## src/rtl/uc_intc_pkg.sv

```systemverilog
// uc_intc_pkg: shared types and constants for the uc_intc interrupt controller.
// FSM encoding, interrupt id width and the default vector layout live here.
package uc_intc_pkg;

    typedef enum logic [1:0] {
        ST_IDLE    = 2'd0,
        ST_REQ     = 2'd1,
        ST_SERVICE = 2'd2
    } state_t;

    // Wide enough for up to 8 request lines.
    localparam int IRQ_ID_W = 3;

    localparam logic [9:0] DEF_VEC_BASE   = 10'h3F0;
    localparam int         DEF_VEC_STRIDE = 4;

    localparam int TMR_W = 16;

endpackage

```

## src/rtl/uc_intc_if.sv

```systemverilog
// uc_intc_if: request/mask/return inputs and dispatch outputs of uc_intc.
// The master side drives requests, mask writes and fin_interrup; the slave
// side (the controller) drives s_interrup, vector, id, busy, pending and a
// debug copy of its FSM state.
// Handshake: s_interrup is a one-cycle entry pulse with vec_addr/irq_id valid
// in that cycle; the controller then stays busy until the master pulses
// fin_interrup, which is only honoured while busy and not in the entry cycle.
interface uc_intc_if #(
    parameter int N_IRQ = 4,
    parameter int VEC_W = 10
) ();
    import uc_intc_pkg::*;

    logic [N_IRQ-1:0]    irq_i;
    logic                mask_we;
    logic [N_IRQ-1:0]    mask_d;
    logic                fin_interrup;
    logic                s_interrup;
    logic [VEC_W-1:0]    vec_addr;
    logic [IRQ_ID_W-1:0] irq_id;
    logic                busy;
    logic [N_IRQ-1:0]    pending;
    state_t              state_dbg;

    modport master (
        output irq_i, mask_we, mask_d, fin_interrup,
        input  s_interrup, vec_addr, irq_id, busy, pending, state_dbg
    );

    modport slave (
        input  irq_i, mask_we, mask_d, fin_interrup,
        output s_interrup, vec_addr, irq_id, busy, pending, state_dbg
    );

endinterface

```

## src/rtl/uc_intc_timer.sv

```systemverilog
// uc_intc_timer: periodic down-counter feeding source 0 of uc_intc.
// Writing tmr_d loads both reload and count; a reload of 0 stops the timer.
module uc_intc_timer
    import uc_intc_pkg::*;
(
    input  logic             clk,
    input  logic             rst_n,
    input  logic             tmr_we,
    input  logic [TMR_W-1:0] tmr_d,
    output logic             tick
);

    logic [TMR_W-1:0] reload;
    logic [TMR_W-1:0] count;

    // A tick is emitted in the cycle the running counter reaches 1.
    assign tick = !tmr_we && (reload != '0) && (count == TMR_W'(1));

    // Load on write, otherwise count down and wrap back to reload at 1.
    always_ff @(posedge clk or negedge rst_n) begin
        if (!rst_n) begin
            reload <= '0;
            count  <= '0;
        end else if (tmr_we) begin
            reload <= tmr_d;
            count  <= tmr_d;
        end else if (reload != '0) begin
            if (count <= TMR_W'(1)) begin
                count <= reload;
            end else begin
                count <= count - TMR_W'(1);
            end
        end
    end

endmodule

```

## src/rtl/uc_intc.sv

```systemverilog
// uc_intc: interrupt controller between the I/O ports and the uc/PC mux.
// Rising edges on irq_i are latched as pending, masked, and dispatched by
// fixed priority (lowest index first) as a one-cycle s_interrup pulse with
// the vector PC. No further dispatch until fin_interrup returns to IDLE.
// Optional feature: define UC_INTC_TIMER_EN to add an internal periodic timer
// (ports tmr_we/tmr_d) whose tick is ORed into the edge of source 0.
module uc_intc
    import uc_intc_pkg::*;
#(
    parameter int               N_IRQ      = 4,
    parameter int               VEC_W      = 10,
    parameter logic [VEC_W-1:0] VEC_BASE   = VEC_W'(DEF_VEC_BASE),
    parameter int               VEC_STRIDE = DEF_VEC_STRIDE
) (
    input  logic             clk,
    input  logic             rst_n,
    uc_intc_if.slave         bus
`ifdef UC_INTC_TIMER_EN
    ,
    input  logic             tmr_we,
    input  logic [TMR_W-1:0] tmr_d
`endif
);

    // Lowest set bit wins.
    function automatic logic [IRQ_ID_W-1:0] prio_sel(input logic [N_IRQ-1:0] req);
        logic [IRQ_ID_W-1:0] id;
        id = '0;
        for (int i = N_IRQ - 1; i >= 0; i--) begin
            if (req[i]) begin
                id = IRQ_ID_W'(i);
            end
        end
        return id;
    endfunction

    // Vector address, wrapping modulo 2^VEC_W.
    function automatic logic [VEC_W-1:0] vec_of(input logic [IRQ_ID_W-1:0] id);
        return VEC_W'(32'(VEC_BASE) + 32'(id) * 32'(VEC_STRIDE));
    endfunction

    logic [N_IRQ-1:0]    irq_prev;
    logic [N_IRQ-1:0]    mask;
    logic [N_IRQ-1:0]    pending_q;
    logic [N_IRQ-1:0]    edge_det;
    logic [N_IRQ-1:0]    clr;
    logic [N_IRQ-1:0]    avail;
    logic [IRQ_ID_W-1:0] sel_id;
    logic                tick;

    state_t              state;
    logic                s_int_q;
    logic                busy_q;
    logic [IRQ_ID_W-1:0] id_q;
    logic [VEC_W-1:0]    vec_q;

`ifdef UC_INTC_TIMER_EN
    uc_intc_timer u_timer (
        .clk    (clk),
        .rst_n  (rst_n),
        .tmr_we (tmr_we),
        .tmr_d  (tmr_d),
        .tick   (tick)
    );
`else
    assign tick = 1'b0;
`endif

    // Edge detect, timer tick merge, dispatch clear and selection.
    always_comb begin
        edge_det    = bus.irq_i & ~irq_prev;
        edge_det[0] = edge_det[0] | tick;
        clr         = (state == ST_REQ) ? (N_IRQ'(1) << id_q) : '0;
        avail       = pending_q & mask;
        sel_id      = prio_sel(avail);
    end

    // Request history, mask register and pending latch (a new edge beats a clear).
    always_ff @(posedge clk or negedge rst_n) begin
        if (!rst_n) begin
            irq_prev  <= '0;
            mask      <= '1;
            pending_q <= '0;
        end else begin
            irq_prev  <= bus.irq_i;
            pending_q <= (pending_q & ~clr) | edge_det;
            if (bus.mask_we) begin
                mask <= bus.mask_d;
            end
        end
    end

    // Dispatch FSM with registered outputs: IDLE -> REQ (1 cycle) -> SERVICE.
    always_ff @(posedge clk or negedge rst_n) begin
        if (!rst_n) begin
            state   <= ST_IDLE;
            s_int_q <= 1'b0;
            busy_q  <= 1'b0;
            id_q    <= '0;
            vec_q   <= '0;
        end else begin
            case (state)
                ST_IDLE: begin
                    if (avail != '0) begin
                        state   <= ST_REQ;
                        s_int_q <= 1'b1;
                        busy_q  <= 1'b1;
                        id_q    <= sel_id;
                        vec_q   <= vec_of(sel_id);
                    end
                end
                ST_REQ: begin
                    state   <= ST_SERVICE;
                    s_int_q <= 1'b0;
                end
                ST_SERVICE: begin
                    if (bus.fin_interrup) begin
                        state  <= ST_IDLE;
                        busy_q <= 1'b0;
                        id_q   <= '0;
                        vec_q  <= '0;
                    end
                end
                default: begin
                    state   <= ST_IDLE;
                    s_int_q <= 1'b0;
                    busy_q  <= 1'b0;
                    id_q    <= '0;
                    vec_q   <= '0;
                end
            endcase
        end
    end

    assign bus.s_interrup = s_int_q;
    assign bus.vec_addr   = vec_q;
    assign bus.irq_id     = id_q;
    assign bus.busy       = busy_q;
    assign bus.pending    = pending_q;
    assign bus.state_dbg  = state;

endmodule

```

## src/flat_wrapper.sv

```systemverilog
// flat-port wrapper written by rule: the top's interface ports become plain ports
module uc_intc_flat import uc_intc_pkg::*;
#(
    parameter int               N_IRQ      = 4,
    parameter int               VEC_W      = 10,
    parameter logic [VEC_W-1:0] VEC_BASE   = VEC_W'(DEF_VEC_BASE),
    parameter int               VEC_STRIDE = DEF_VEC_STRIDE
)
  (clk, rst_n, bus_irq_i, bus_mask_we, bus_mask_d, bus_fin_interrup, bus_s_interrup, bus_vec_addr, bus_irq_id, bus_busy, bus_pending, bus_state_dbg);
  uc_intc_if #(.N_IRQ(N_IRQ), .VEC_W(VEC_W)) bus_i ();
  input  logic clk;
  input  logic rst_n;
  input wire logic [$bits(bus_i.irq_i)-1:0] bus_irq_i;
  input wire logic [$bits(bus_i.mask_we)-1:0] bus_mask_we;
  input wire logic [$bits(bus_i.mask_d)-1:0] bus_mask_d;
  input wire logic [$bits(bus_i.fin_interrup)-1:0] bus_fin_interrup;
  output wire logic [$bits(bus_i.s_interrup)-1:0] bus_s_interrup;
  output wire logic [$bits(bus_i.vec_addr)-1:0] bus_vec_addr;
  output wire logic [$bits(bus_i.irq_id)-1:0] bus_irq_id;
  output wire logic [$bits(bus_i.busy)-1:0] bus_busy;
  output wire logic [$bits(bus_i.pending)-1:0] bus_pending;
  output wire logic [$bits(bus_i.state_dbg)-1:0] bus_state_dbg;
  assign bus_i.irq_i = bus_irq_i;
  assign bus_i.mask_we = bus_mask_we;
  assign bus_i.mask_d = bus_mask_d;
  assign bus_i.fin_interrup = bus_fin_interrup;
  assign bus_s_interrup = bus_i.s_interrup;
  assign bus_vec_addr = bus_i.vec_addr;
  assign bus_irq_id = bus_i.irq_id;
  assign bus_busy = bus_i.busy;
  assign bus_pending = bus_i.pending;
  assign bus_state_dbg = bus_i.state_dbg;
  uc_intc #(.N_IRQ(N_IRQ), .VEC_W(VEC_W), .VEC_BASE(VEC_BASE), .VEC_STRIDE(VEC_STRIDE)) u_core (.clk(clk), .rst_n(rst_n), .bus(bus_i));
endmodule
```

## config.mk

```make
export PLATFORM = asap7
export DESIGN_NAME = uc_intc_flat
export DESIGN_NICKNAME = d
export VERILOG_FILES = /design/src/rtl/uc_intc_pkg.sv /design/src/rtl/uc_intc_if.sv /design/src/rtl/uc_intc_timer.sv /design/src/rtl/uc_intc.sv /design/src/flat_wrapper.sv
export SDC_FILE = /design/constraint.sdc
export NUM_CORES = 1
export LEC_CHECK = 0
export BUFFER_PORTS_ARGS = -buffer_cell BUFx4_ASAP7_75t_R
export CAP_MARGIN = 20
export CORE_AREA = 1 1 6.2 6.4
export CORNER = WC
export DETAILED_ROUTE_END_ITERATION = 10
export DIE_AREA = 0 0 7.2 7.4
export PLACE_DENSITY = 0.77
export SETUP_SLACK_MARGIN = 5.0
export SYNTH_ARGS = -nofsm -noshare
export SYNTH_HDL_FRONTEND = slang
export SYNTH_SLANG_ARGS = --single-unit
```

## constraint.sdc

```tcl
# times in ps, capacitances in fF
create_clock -name clk -period 400 [get_ports clk]
set_input_delay 80 -clock clk [delete_from_list [all_inputs] [get_ports clk]]
set_output_delay 80 -clock clk [all_outputs]
set_load 5 [all_outputs]
```

## asap7_excerpts/config.mk

```make
# From asap7/config.mk (excerpt)
# The design's config.mk overrides what is set with ?=.
export DONT_USE_CELLS          = *x1p*_ASAP7* *xp*_ASAP7*
export DONT_USE_CELLS          += SDF* ICG*
export PLACE_DENSITY ?= 0.60
export MIN_ROUTING_LAYER       ?= M2
export MIN_CLK_ROUTING_LAYER   ?= M4
export MAX_ROUTING_LAYER       ?= M7
```

## asap7_excerpts/tech.lef

```lef
# From asap7/lef/asap7_tech_1x_201209.lef (excerpt)
LAYER M1
  TYPE ROUTING ;
  DIRECTION VERTICAL ;
  PITCH 0.036 ;
  WIDTH 0.018 ;
END M1
LAYER M2
  TYPE ROUTING ;
  DIRECTION HORIZONTAL ;
  WIDTH 0.018 ;
  PITCH 0.045 0.036 ;
END M2
LAYER M3
  TYPE ROUTING ;
  DIRECTION VERTICAL ;
  PITCH 0.036 ;
  WIDTH 0.018 ;
END M3
LAYER M4
  TYPE ROUTING ;
  DIRECTION HORIZONTAL ;
  PITCH 0.048 ;
  WIDTH 0.024 ;
END M4
LAYER M5
  TYPE ROUTING ;
  DIRECTION VERTICAL ;
  PITCH 0.048 ;
  WIDTH 0.024 ;
END M5
LAYER M6
  TYPE ROUTING ;
  DIRECTION HORIZONTAL ;
  PITCH 0.064 ;
  WIDTH 0.032 ;
END M6
LAYER M7
  TYPE ROUTING ;
  DIRECTION VERTICAL ;
  PITCH 0.064 ;
  WIDTH 0.032 ;
  TYPE ROUTING ;
  DIRECTION VERTICAL ;
END M7
# From asap7/lef/asap7sc7p5t_28_R_1x_220121a.lef (excerpt)
SITE asap7sc7p5t
  CLASS CORE ;
  SIZE 0.054 BY 0.270 ;
END asap7sc7p5t
```

## asap7_excerpts/setRC.tcl

```tcl
# From asap7/setRC.tcl (excerpt)
# kohm/um and fF/um, for estimates until the routed wires are extracted.
set_layer_rc -layer M2 -resistance 4.62311E-02 -capacitance 1.84542E-01
set_layer_rc -layer M3 -resistance 3.63251E-02 -capacitance 1.53955E-01
set_layer_rc -layer M4 -resistance 2.03083E-02 -capacitance 1.89434E-01
set_layer_rc -layer M5 -resistance 1.93005E-02 -capacitance 1.71593E-01
set_layer_rc -layer M6 -resistance 1.18619E-02 -capacitance 1.76146E-01
set_layer_rc -layer M7 -resistance 1.25311E-02 -capacitance 1.47030E-01
set_wire_rc -signal -resistance 3.23151E-02 -capacitance 1.73323E-01
set_wire_rc -clock -resistance 5.13971E-02 -capacitance 1.44549E-01
```

## asap7_excerpts/cells.lib

```liberty
/* Parts of the Liberty data used for synthesis and timing (excerpt, values as in the source). It
   holds, for a selection of cell families, the type with the most total area after synthesis. It
   also covers part of the worst setup path after layout. Delay tables are given for some arcs of
   that path. All files have the units and conditions of the first. Other cells, attributes and
   tables are omitted. */
/* asap7/lib/NLDM/asap7sc7p5t_AO_RVT_SS_nldm_211120.lib.gz */
library (asap7sc7p5t_AO_RVT_SS_nldm_211120) {
  delay_model : table_lookup;
  capacitive_load_unit (1,ff);
  leakage_power_unit : "1pW";
  time_unit : "1ps";
  voltage_unit : "1V";
  nom_temperature : 100;
  nom_voltage : 0.63;
  operating_conditions (PVT_0P63V_100C) {
    process : 1;
    temperature : 100;
    voltage : 0.63;
  }
  cell (AO22x1_ASAP7_75t_R) {
    area : 0.13122;
    leakage_power () {
      value : 1510.12;
    }
    pin (Y) {
      direction : output;
      function : "(A1 * A2) + (B1 * B2)";
      max_capacitance : 46.08;
    }
    pin (A1) {
      direction : input;
      capacitance : 0.347415;
      rise_capacitance : 0.347415;
      fall_capacitance : 0.346017;
    }
    pin (A2) {
      direction : input;
      capacitance : 0.380679;
      rise_capacitance : 0.378304;
      fall_capacitance : 0.380679;
    }
    pin (B1) {
      direction : input;
      capacitance : 0.36981;
      rise_capacitance : 0.36981;
      fall_capacitance : 0.365026;
    }
    pin (B2) {
      direction : input;
      capacitance : 0.395381;
      rise_capacitance : 0.395381;
      fall_capacitance : 0.395198;
    }
  }
}
/* asap7/lib/NLDM/asap7sc7p5t_INVBUF_RVT_SS_nldm_220122.lib.gz */
library (asap7sc7p5t_INVBUF_RVT_SS_nldm_211120) {
  lu_table_template (delay_template_7x7_x1) {
    variable_1 : input_net_transition;
    variable_2 : total_output_net_capacitance;
  }
  cell (BUFx2_ASAP7_75t_R) {
    area : 0.0729;
    leakage_power () {
      value : 1885.9;
    }
    pin (Y) {
      direction : output;
      function : "A";
      max_capacitance : 92.16;
    }
    pin (A) {
      direction : input;
      capacitance : 0.5065;
      rise_capacitance : 0.5065;
      fall_capacitance : 0.506375;
    }
  }
  cell (BUFx4_ASAP7_75t_R) {
    area : 0.10206;
    pin (Y) {
      direction : output;
      function : "A";
      max_capacitance : 184.32;
      timing () {
        related_pin : "A";
        timing_sense : positive_unate;
        timing_type : combinational;
        cell_rise (delay_template_7x7_x1) {
          index_1 ("5, 10, 20, 40, 80, 160, 320");
          index_2 ("2.88, 5.76, 11.52, 23.04, 46.08, 92.16, 184.32");
          values ( \
            "33.5128, 39.4729, 49.7849, 68.8996, 106.243, 180.491, 328.688", \
            "35.2431, 41.2353, 51.5408, 70.6716, 108.036, 182.248, 330.449", \
            "38.878, 44.8562, 55.1494, 74.2905, 111.627, 185.888, 334.085", \
            "46.5593, 52.5005, 62.7893, 81.939, 119.336, 193.587, 341.807", \
            "59.8078, 65.8752, 76.1721, 95.2065, 132.663, 206.858, 355.043", \
            "78.3359, 84.8688, 95.4042, 114.652, 151.977, 226.092, 374.238", \
            "103.817, 111.04, 122.401, 141.885, 179.146, 253.25, 400.913" \
          );
        }
      }
    }
    pin (A) {
      direction : input;
      capacitance : 0.511385;
      rise_capacitance : 0.511385;
      fall_capacitance : 0.510635;
    }
  }
  cell (INVx1_ASAP7_75t_R) {
    area : 0.04374;
    leakage_power () {
      value : 707.158;
    }
    pin (Y) {
      direction : output;
      function : "!A";
      max_capacitance : 46.08;
      timing () {
        related_pin : "A";
        timing_sense : negative_unate;
        timing_type : combinational;
        cell_rise (delay_template_7x7_x1) {
          index_1 ("5, 10, 20, 40, 80, 160, 320");
          index_2 ("0.72, 1.44, 2.88, 5.76, 11.52, 23.04, 46.08");
          values ( \
            "9.93603, 14.6233, 23.8787, 42.3144, 79.1168, 152.711, 299.817", \
            "11.7055, 16.4251, 25.6911, 44.1006, 80.8881, 154.471, 301.598", \
            "15.21, 20.0288, 29.3156, 47.7034, 84.4857, 158.116, 305.027", \
            "20.1677, 26.8262, 36.9058, 55.3468, 92.0173, 165.379, 312.396", \
            "26.7299, 36.0015, 49.924, 70.5385, 107.323, 180.453, 327.172", \
            "35.0102, 47.861, 67.3146, 96.2208, 137.845, 211.234, 357.597", \
            "45.5214, 63.2034, 89.6068, 130.32, 188.379, 272.288, 419.513" \
          );
        }
      }
    }
    pin (A) {
      direction : input;
      capacitance : 0.578766;
      rise_capacitance : 0.578766;
      fall_capacitance : 0.578112;
    }
  }
}
/* asap7/lib/NLDM/asap7sc7p5t_OA_RVT_SS_nldm_211120.lib.gz */
library (asap7sc7p5t_OA_RVT_SS_nldm_211120) {
  cell (OA21x2_ASAP7_75t_R) {
    area : 0.10206;
    leakage_power () {
      value : 2495.68;
    }
    pin (Y) {
      direction : output;
      function : "(A1 * B) + (A2 * B)";
      max_capacitance : 92.16;
    }
    pin (A1) {
      direction : input;
      capacitance : 0.513005;
      rise_capacitance : 0.508331;
      fall_capacitance : 0.513005;
    }
    pin (A2) {
      direction : input;
      capacitance : 0.542924;
      rise_capacitance : 0.542924;
      fall_capacitance : 0.542145;
    }
    pin (B) {
      direction : input;
      capacitance : 0.531608;
      rise_capacitance : 0.531608;
      fall_capacitance : 0.525547;
    }
  }
}
/* asap7/lib/NLDM/asap7sc7p5t_SEQ_RVT_SS_nldm_220123.lib */
library (asap7sc7p5t_SEQ_RVT_SS_nldm_220123) {
  lu_table_template (delay_template_7x7) {
    variable_1 : input_net_transition;
    variable_2 : total_output_net_capacitance;
  }
  cell (DFFASRHQNx1_ASAP7_75t_R) {
    area : 0.37908;
    leakage_power () {
      value : 4004.39;
    }
    pin (QN) {
      direction : output;
      function : "IQN";
      max_capacitance : 46.08;
      timing () {
        related_pin : "CLK";
        timing_sense : non_unate;
        timing_type : rising_edge;
        cell_fall (delay_template_7x7) {
          index_1 ("5, 10, 20, 40, 80, 160, 320");
          index_2 ("0.72, 1.44, 2.88, 5.76, 11.52, 23.04, 46.08");
          values ( \
            "80.3453, 89.6984, 103.894, 124.444, 157.11, 215.258, 327.35", \
            "82.1774, 91.5516, 105.75, 126.286, 158.988, 217.08, 329.112", \
            "85.879, 95.2297, 109.433, 129.978, 162.66, 220.817, 332.963", \
            "92.7843, 102.134, 116.347, 136.878, 169.595, 227.733, 339.94", \
            "103.8, 113.186, 127.4, 147.952, 180.674, 238.76, 350.848", \
            "119.48, 128.851, 143.06, 163.615, 196.357, 254.443, 366.515", \
            "141.763, 151.05, 165.217, 185.76, 218.484, 276.574, 388.898" \
          );
        }
      }
    }
    pin (CLK) {
      direction : input;
      capacitance : 0.433982;
      rise_capacitance : 0.433982;
      fall_capacitance : 0.433396;
    }
    pin (D) {
      direction : input;
      capacitance : 0.527811;
      rise_capacitance : 0.527811;
      fall_capacitance : 0.521693;
    }
    pin (RESETN) {
      direction : input;
      capacitance : 0.704025;
      rise_capacitance : 0.704025;
      fall_capacitance : 0.701066;
    }
    pin (SETN) {
      direction : input;
      capacitance : 1.02641;
      rise_capacitance : 1.02641;
      fall_capacitance : 1.0259;
    }
    ff (IQN,IQNN) {
      clear : "!SETN";
      clocked_on : "CLK";
      next_state : "!D";
      preset : "!RESETN";
    }
  }
}
```

After elaboration in Yosys (flattened, before gate mapping) --
Cells that the tools add are included.
Word-level totals: register bits after elaboration 29, latch bits 0, RAM bits 0, memory bits (read-only) 0, output and inout port bits 21, logic and storage cells 45, memories 0
Cells by class: add/subtract/negate cells 1, $mul 0, div/mod/pow operators 0, $lt $le $gt $ge 0, eq/ne operators 4, shift-type cells 1, mux-type cells 18, bitwise operators 8, reduce and logical (&&, ||, !) cells 5
Operator list (count):
- $pmux W10 S3 | 1
- $mux W10 | 2
- $mux W3 | 5
- $and A4 B4 Y4 | 3
- $add A10 B5 Y10 const A | 1
- $pmux W3 S3 | 1
- $not A4 Y4 | 2
- $mux W2 | 3
- $pmux W2 S3 | 1
- $mux W4 | 1
- $or A4 B4 Y4 | 1
- $reduce_and A2 Y1 | 2
- $reduce_bool A4 Y1 | 1
- $shl A1 B3 Y4 const A | 1
- $pmux W1 S3 | 1
- $reduce_and A3 Y1 | 1
- $eq A2 B1 Y1 const B | 1
- $eq A2 B2 Y1 const B | 1
- $logic_not A2 Y1 | 1
- $mux W1 | 2
- $ne A2 B1 Y1 const B | 1
- $ne A2 B2 Y1 const B | 1
- $not A1 Y1 | 2
- $pmux W1 S2 | 1

Logic depth before layout (Yosys ltp) --
depth in word-level cells 8, depth in mapped cells 4, gate-level depth less buffers 4

Least setup slack after synthesis --
OpenSTA, ideal clock, no wires.
kind reg-to-reg, start point register u_core.state[1] (netlist: u_core.bus.state_dbg[1]), end point register u_core.vec_q[8] (netlist: u_core.bus.vec_addr[8]), arrival time 280.7 ps, required time 365.2 ps, path slack 84.5 ps, cell stages (with the launch flop) 5, path buffers 0, clock period less this slack 315.5 ps, path through DFFASRHQNx1 > OA211x2 > OA21x2 > AOI211x1 > AO21x2
On the way: word-level cells in the longest chain between the ends 3, elaborated cells between the ends (all ways) 8, those cells by class eq/ne (4); mux (1); bitwise (1); reduce/logical (2)
Ends and longest elaborated chain:
- from (decl) | RTL line uc_intc.sv:51 | state_t state;
- from (signal assigned) | RTL line uc_intc.sv:96 | state <= ST_IDLE;
- from (signal assigned) | RTL line uc_intc.sv:105 | state <= ST_REQ;
- from (signal assigned) | RTL line uc_intc.sv:113 | state <= ST_SERVICE;
- $eq A2 B2 Y1 (tied with other cells) | RTL line uc_intc.sv:102 | case (state)
- $ne A2 B2 Y1 (no source line) (tied with other cells)
- $reduce_and A3 Y1 (no source line)
- to (signal assigned) | RTL line uc_intc.sv:109 | vec_q <= vec_of(sel_id);
- to (decl) | RTL line uc_intc.sv:55 | logic [VEC_W-1:0] vec_q;
Parallel ways exist; a longest one is shown, timed or not. A chain may end at the register's enable or synchronous reset.

Worst setup path in the final report --
start point register u_core.state[1] (netlist: u_core.bus.state_dbg[1]), end point output port bus_state_dbg[1]
RTL lines:
- to (decl) | RTL line flat_wrapper.sv:22 | output wire logic [$bits(bus_i.state_dbg)-1:0] bus_state_dbg;
No word-level cell between the ends.

Cells and area after synthesis, for the excerpt's cell types --
Cells by type:
- DFFASRHQNx1 | count 18, area of all instances 6.823 sq um
- BUFx2 | count 12, area of all instances 0.875 sq um
- AO22x1 | count 5, area of all instances 0.656 sq um
- INVx1 | count 12, area of all instances 0.525 sq um
- OA21x2 | count 4, area of all instances 0.408 sq um
- types not in the excerpt (15) | count 27, area of all instances 2.508 sq um
- all cells | count 78, area of all instances 11.795 sq um

Slew, load and delay along the final worst setup path --
Loads are pin plus wire capacitance. Wire resistance can move a delay away from a plain table lookup.
Start of the path: kind reg-to-output, launch clock arrival 62.9 ps
Arcs:
- DFFASRHQNx1 | timing arc CLK to QN, edge in and out rise to fall, input wire delay 0.0 ps, input transition 42.3 ps, output load 3.57 fF, cell delay 121.8 ps
- INVx1 | timing arc A to Y, edge in and out fall to rise, input wire delay 0.2 ps, input transition 67.8 ps, output load 1.59 fF, cell delay 34.5 ps
- BUFx4 | timing arc A to Y, edge in and out rise to rise, input wire delay 0.1 ps, input transition 41.3 ps, output load 5.14 fF, cell delay 51.4 ps
End of the path: arrival time 271.4 ps, required time 320.0 ps, path slack 48.6 ps

==> metrics.md <==
| Metric | Value |
|---|---|
| 1st-iter DRT viols | `37` |
| Post-synthesis sequential area ratio | `0.578` |
| R2R cell count | `4` |
| Number of max-cap violations | `0` |
| CP startpoint | `u_core.bus.state_dbg[1]` |
| Fin nets | `131` |
| DRC | `0` |
| Most frequent cells in the layout | `BUFx4, DFFASRHQNx1, TIEHIx1, INVx1` |
| Fmax | `2850 MHz` |
| Power Density | `12100 mW/mm^2` |
| PortBufs | `29` |
| Fin crit period | `351 ps` |
| Worst setup path class | `reg -> out` |
| Final core utilization | `0.609` |
| Worst IR Drop VDD | `7.60 mV` |
| Post-DP HPWL | `165 um` |
| Worst setup margin | `48.6 ps` |
| GR Overflow Total | `0` |
| RSZ-0062 raised after global routing | `no` |
| TritonCTS clock tree | `done` |
| Die width | `7.20 um` |
| CTS Buf Count | `3` |
| Post-CTS sizing | `0` |
| Clock sinks | `18` |
| Vias in the first global route | `780` |
| Synthesized area per cell | `0.151 um^2` |
| Routed via count | `773` |
| H-tree Lvls | `1` |
| Via density per instance | `4.99` |
| Clk_skew | `5.71 ps` |
| Final worst path period share | `0.879` |
| Area of the multi-input gates | `3.43 um^2` |
| Root buf cell | `BUFx2` |
| CP arrival | `271 ps` |
| Worst-margin pin slew | `72.9 ps` |
| Initial Utilization | `0.448` |
| Crit end category | `output port` |
| Netlist cell types | `20` |
| Leak | `144 nW` |
| CP Max Fanout | `5` |
| CORE AREA | `26.3 um^2` |
| Place WS | `76.0 ps` |
| Worst slew margin | `0.772` |
| Routed length per instance | `1.23 um` |
| Setup_tns | `0 ps` |
| CTS max path bufs | `2` |
| Outcome | `completed` |
| # diodes | `0` |
| Clk Latency, worst-skew pair | `64 ps` |
| GRT Overall Usage | `0.0503` |
| Hold_buf cts | `0` |
| Synth Cell Area | `11.8 um^2` |
| Commonest non-fill, non-tap cell in the layout | `BUFx4` |
| Final setup vio count | `0` |
| Gpl congestion | `0.491` |
| Final Slew Violations | `0` |
| M3 wire len | `81 um` |
| Slowest cell on crit path | `DFFASRHQNx1` |
| Area post-placement | `15.8 um^2` |
| Post-route ant nets | `0` |
| Filler cells | `146` |
| Die area | `53.3 um^2` |
| Cell row count | `19` |
| Hold WC Path Type | `in -> async` |
| Die height | `7.40 um` |
| Syn Inst Count | `78` |
| Io pins | `33` |
| Final Cell Area | `16.0 um^2` |
| WL final | `190 um` |
| Global-route wire length before repair | `330 um` |
| CP Cell Sequence | `INVx1, BUFx4` |
| Area delta synth->final | `36.0%` |
| #FFs+latches synth | `18` |
| Drt pass-1 iters | `2` |
| Setup bufs post-CTS | `0` |
| Final hold violations | `0` |
| M4 routed WL | `23 um` |
| Share of layout cells above drive strength 1 | `0.359` |
| Clock-pin slew on the worst setup and hold paths | `44 ps` |
| RR Startpoint | `u_core.bus.state_dbg[1]` |
| Required time worst endpoint | `320 ps` |
| Largest net degree at the start of global routing | `19` |
| Synthesis Warnings | `1` |
| Max incr delay on CP | `122 ps` |
| Kind of start point of the critical path | `flop` |
| Register area | `6.82 um^2` |
| Wl on M2 | `74 um` |
==> cells by family (layout without fill, tap and decap cells) <==
family,after synthesis,in the layout,synth area share
buffers and inverters,25,45,0.124
AO/OA/AOI/OAI,21,21,0.201
flip-flops,18,18,0.578
AND/OR/NAND/NOR,12,12,0.0890
other,2,21,0.00742
==> path summary, 6_finish.rpt <==
kind,endpoint,slack [ps]
setup / recovery,bus_state_dbg[1],49
hold / removal,u_core.irq_prev[2],17
setup reg to reg,u_core.bus.s_interrup,75
hold reg to reg,u_core.bus.pending[1],95
max in group asynchronous,u_core.mask[0],332
min in group clk,u_core.irq_prev[3],22
==> final cells by class <==
cell class	count	area share
clock buffers	3	0.0136
inverters	13	0.0364
multi-input cells	33	0.214
flip-flops and latches	18	0.425
well taps	38	0.0691
tie cells	21	0.0573
repair buffers	29	0.185
==> registers in the layout, indices dropped and copies added (netlist names) <==
register,cells
u_core.bus.s_interrup,1
u_core.bus.vec_addr,3
u_core.mask,4
u_core.bus.pending,4
u_core.bus.state_dbg,2
u_core.irq_prev,4
==> per-stage QoR <==
step	instances	hold slack (ps)	power, mW
global placement	152	94.4	0.178
detailed placement	152	95.9	0.179
finish	155	16.9	0.194
floorplan	97	37.2	0.147
CTS	155	17.7	0.196
global route	155	12.6	0.202
==> synth_stat cells, drive strengths merged <==
cell type / number / area [um^2]
OR3: 4 / 0.350
NAND2: 2 / 0.175
DFFASRHQN: 18 / 6.82
AO21: 7 / 0.642
AOI211: 1 / 0.175
TIEHI: 1 / 0.0437
TIELO: 1 / 0.0437
INV: 13 / 0.583
OA21: 4 / 0.408
BUF: 12 / 0.875
OR2: 1 / 0.0875
AO22: 5 / 0.656
OAI21: 1 / 0.117
NOR2: 4 / 0.350
AO221: 1 / 0.146
OA211: 1 / 0.117
AO32: 1 / 0.117
AND2: 1 / 0.0875
==> per-layer routing <==
| layer | global-route usage | part of all wire |
|---|---|---|
| M2 | 0.106 | 0.39 |
| M3 | 0.0900 | 0.43 |
| M6 | 0 | 0 |
| M5 | 0.0293 | 0.053 |
| M7 | 0 | 0 |
| M4 | 0.0255 | 0.12 |
==> power by group <==
group          total [mW]  internal (mW)  switching, mW  leakage [nW]
Combinational       0.115         0.0499         0.0647          95.9
Clock              0.0174        0.00606         0.0114          2.83
Sequential         0.0622         0.0541        0.00802          45.4
Total               0.194          0.110         0.0840           144
==> worst max-delay path: cells and delay by family (launching register included) <==
kind / cells / cell delay [ps]
flops: 1 / 122
buf+inv: 2 / 86
(Power assumes the default switching activity.)
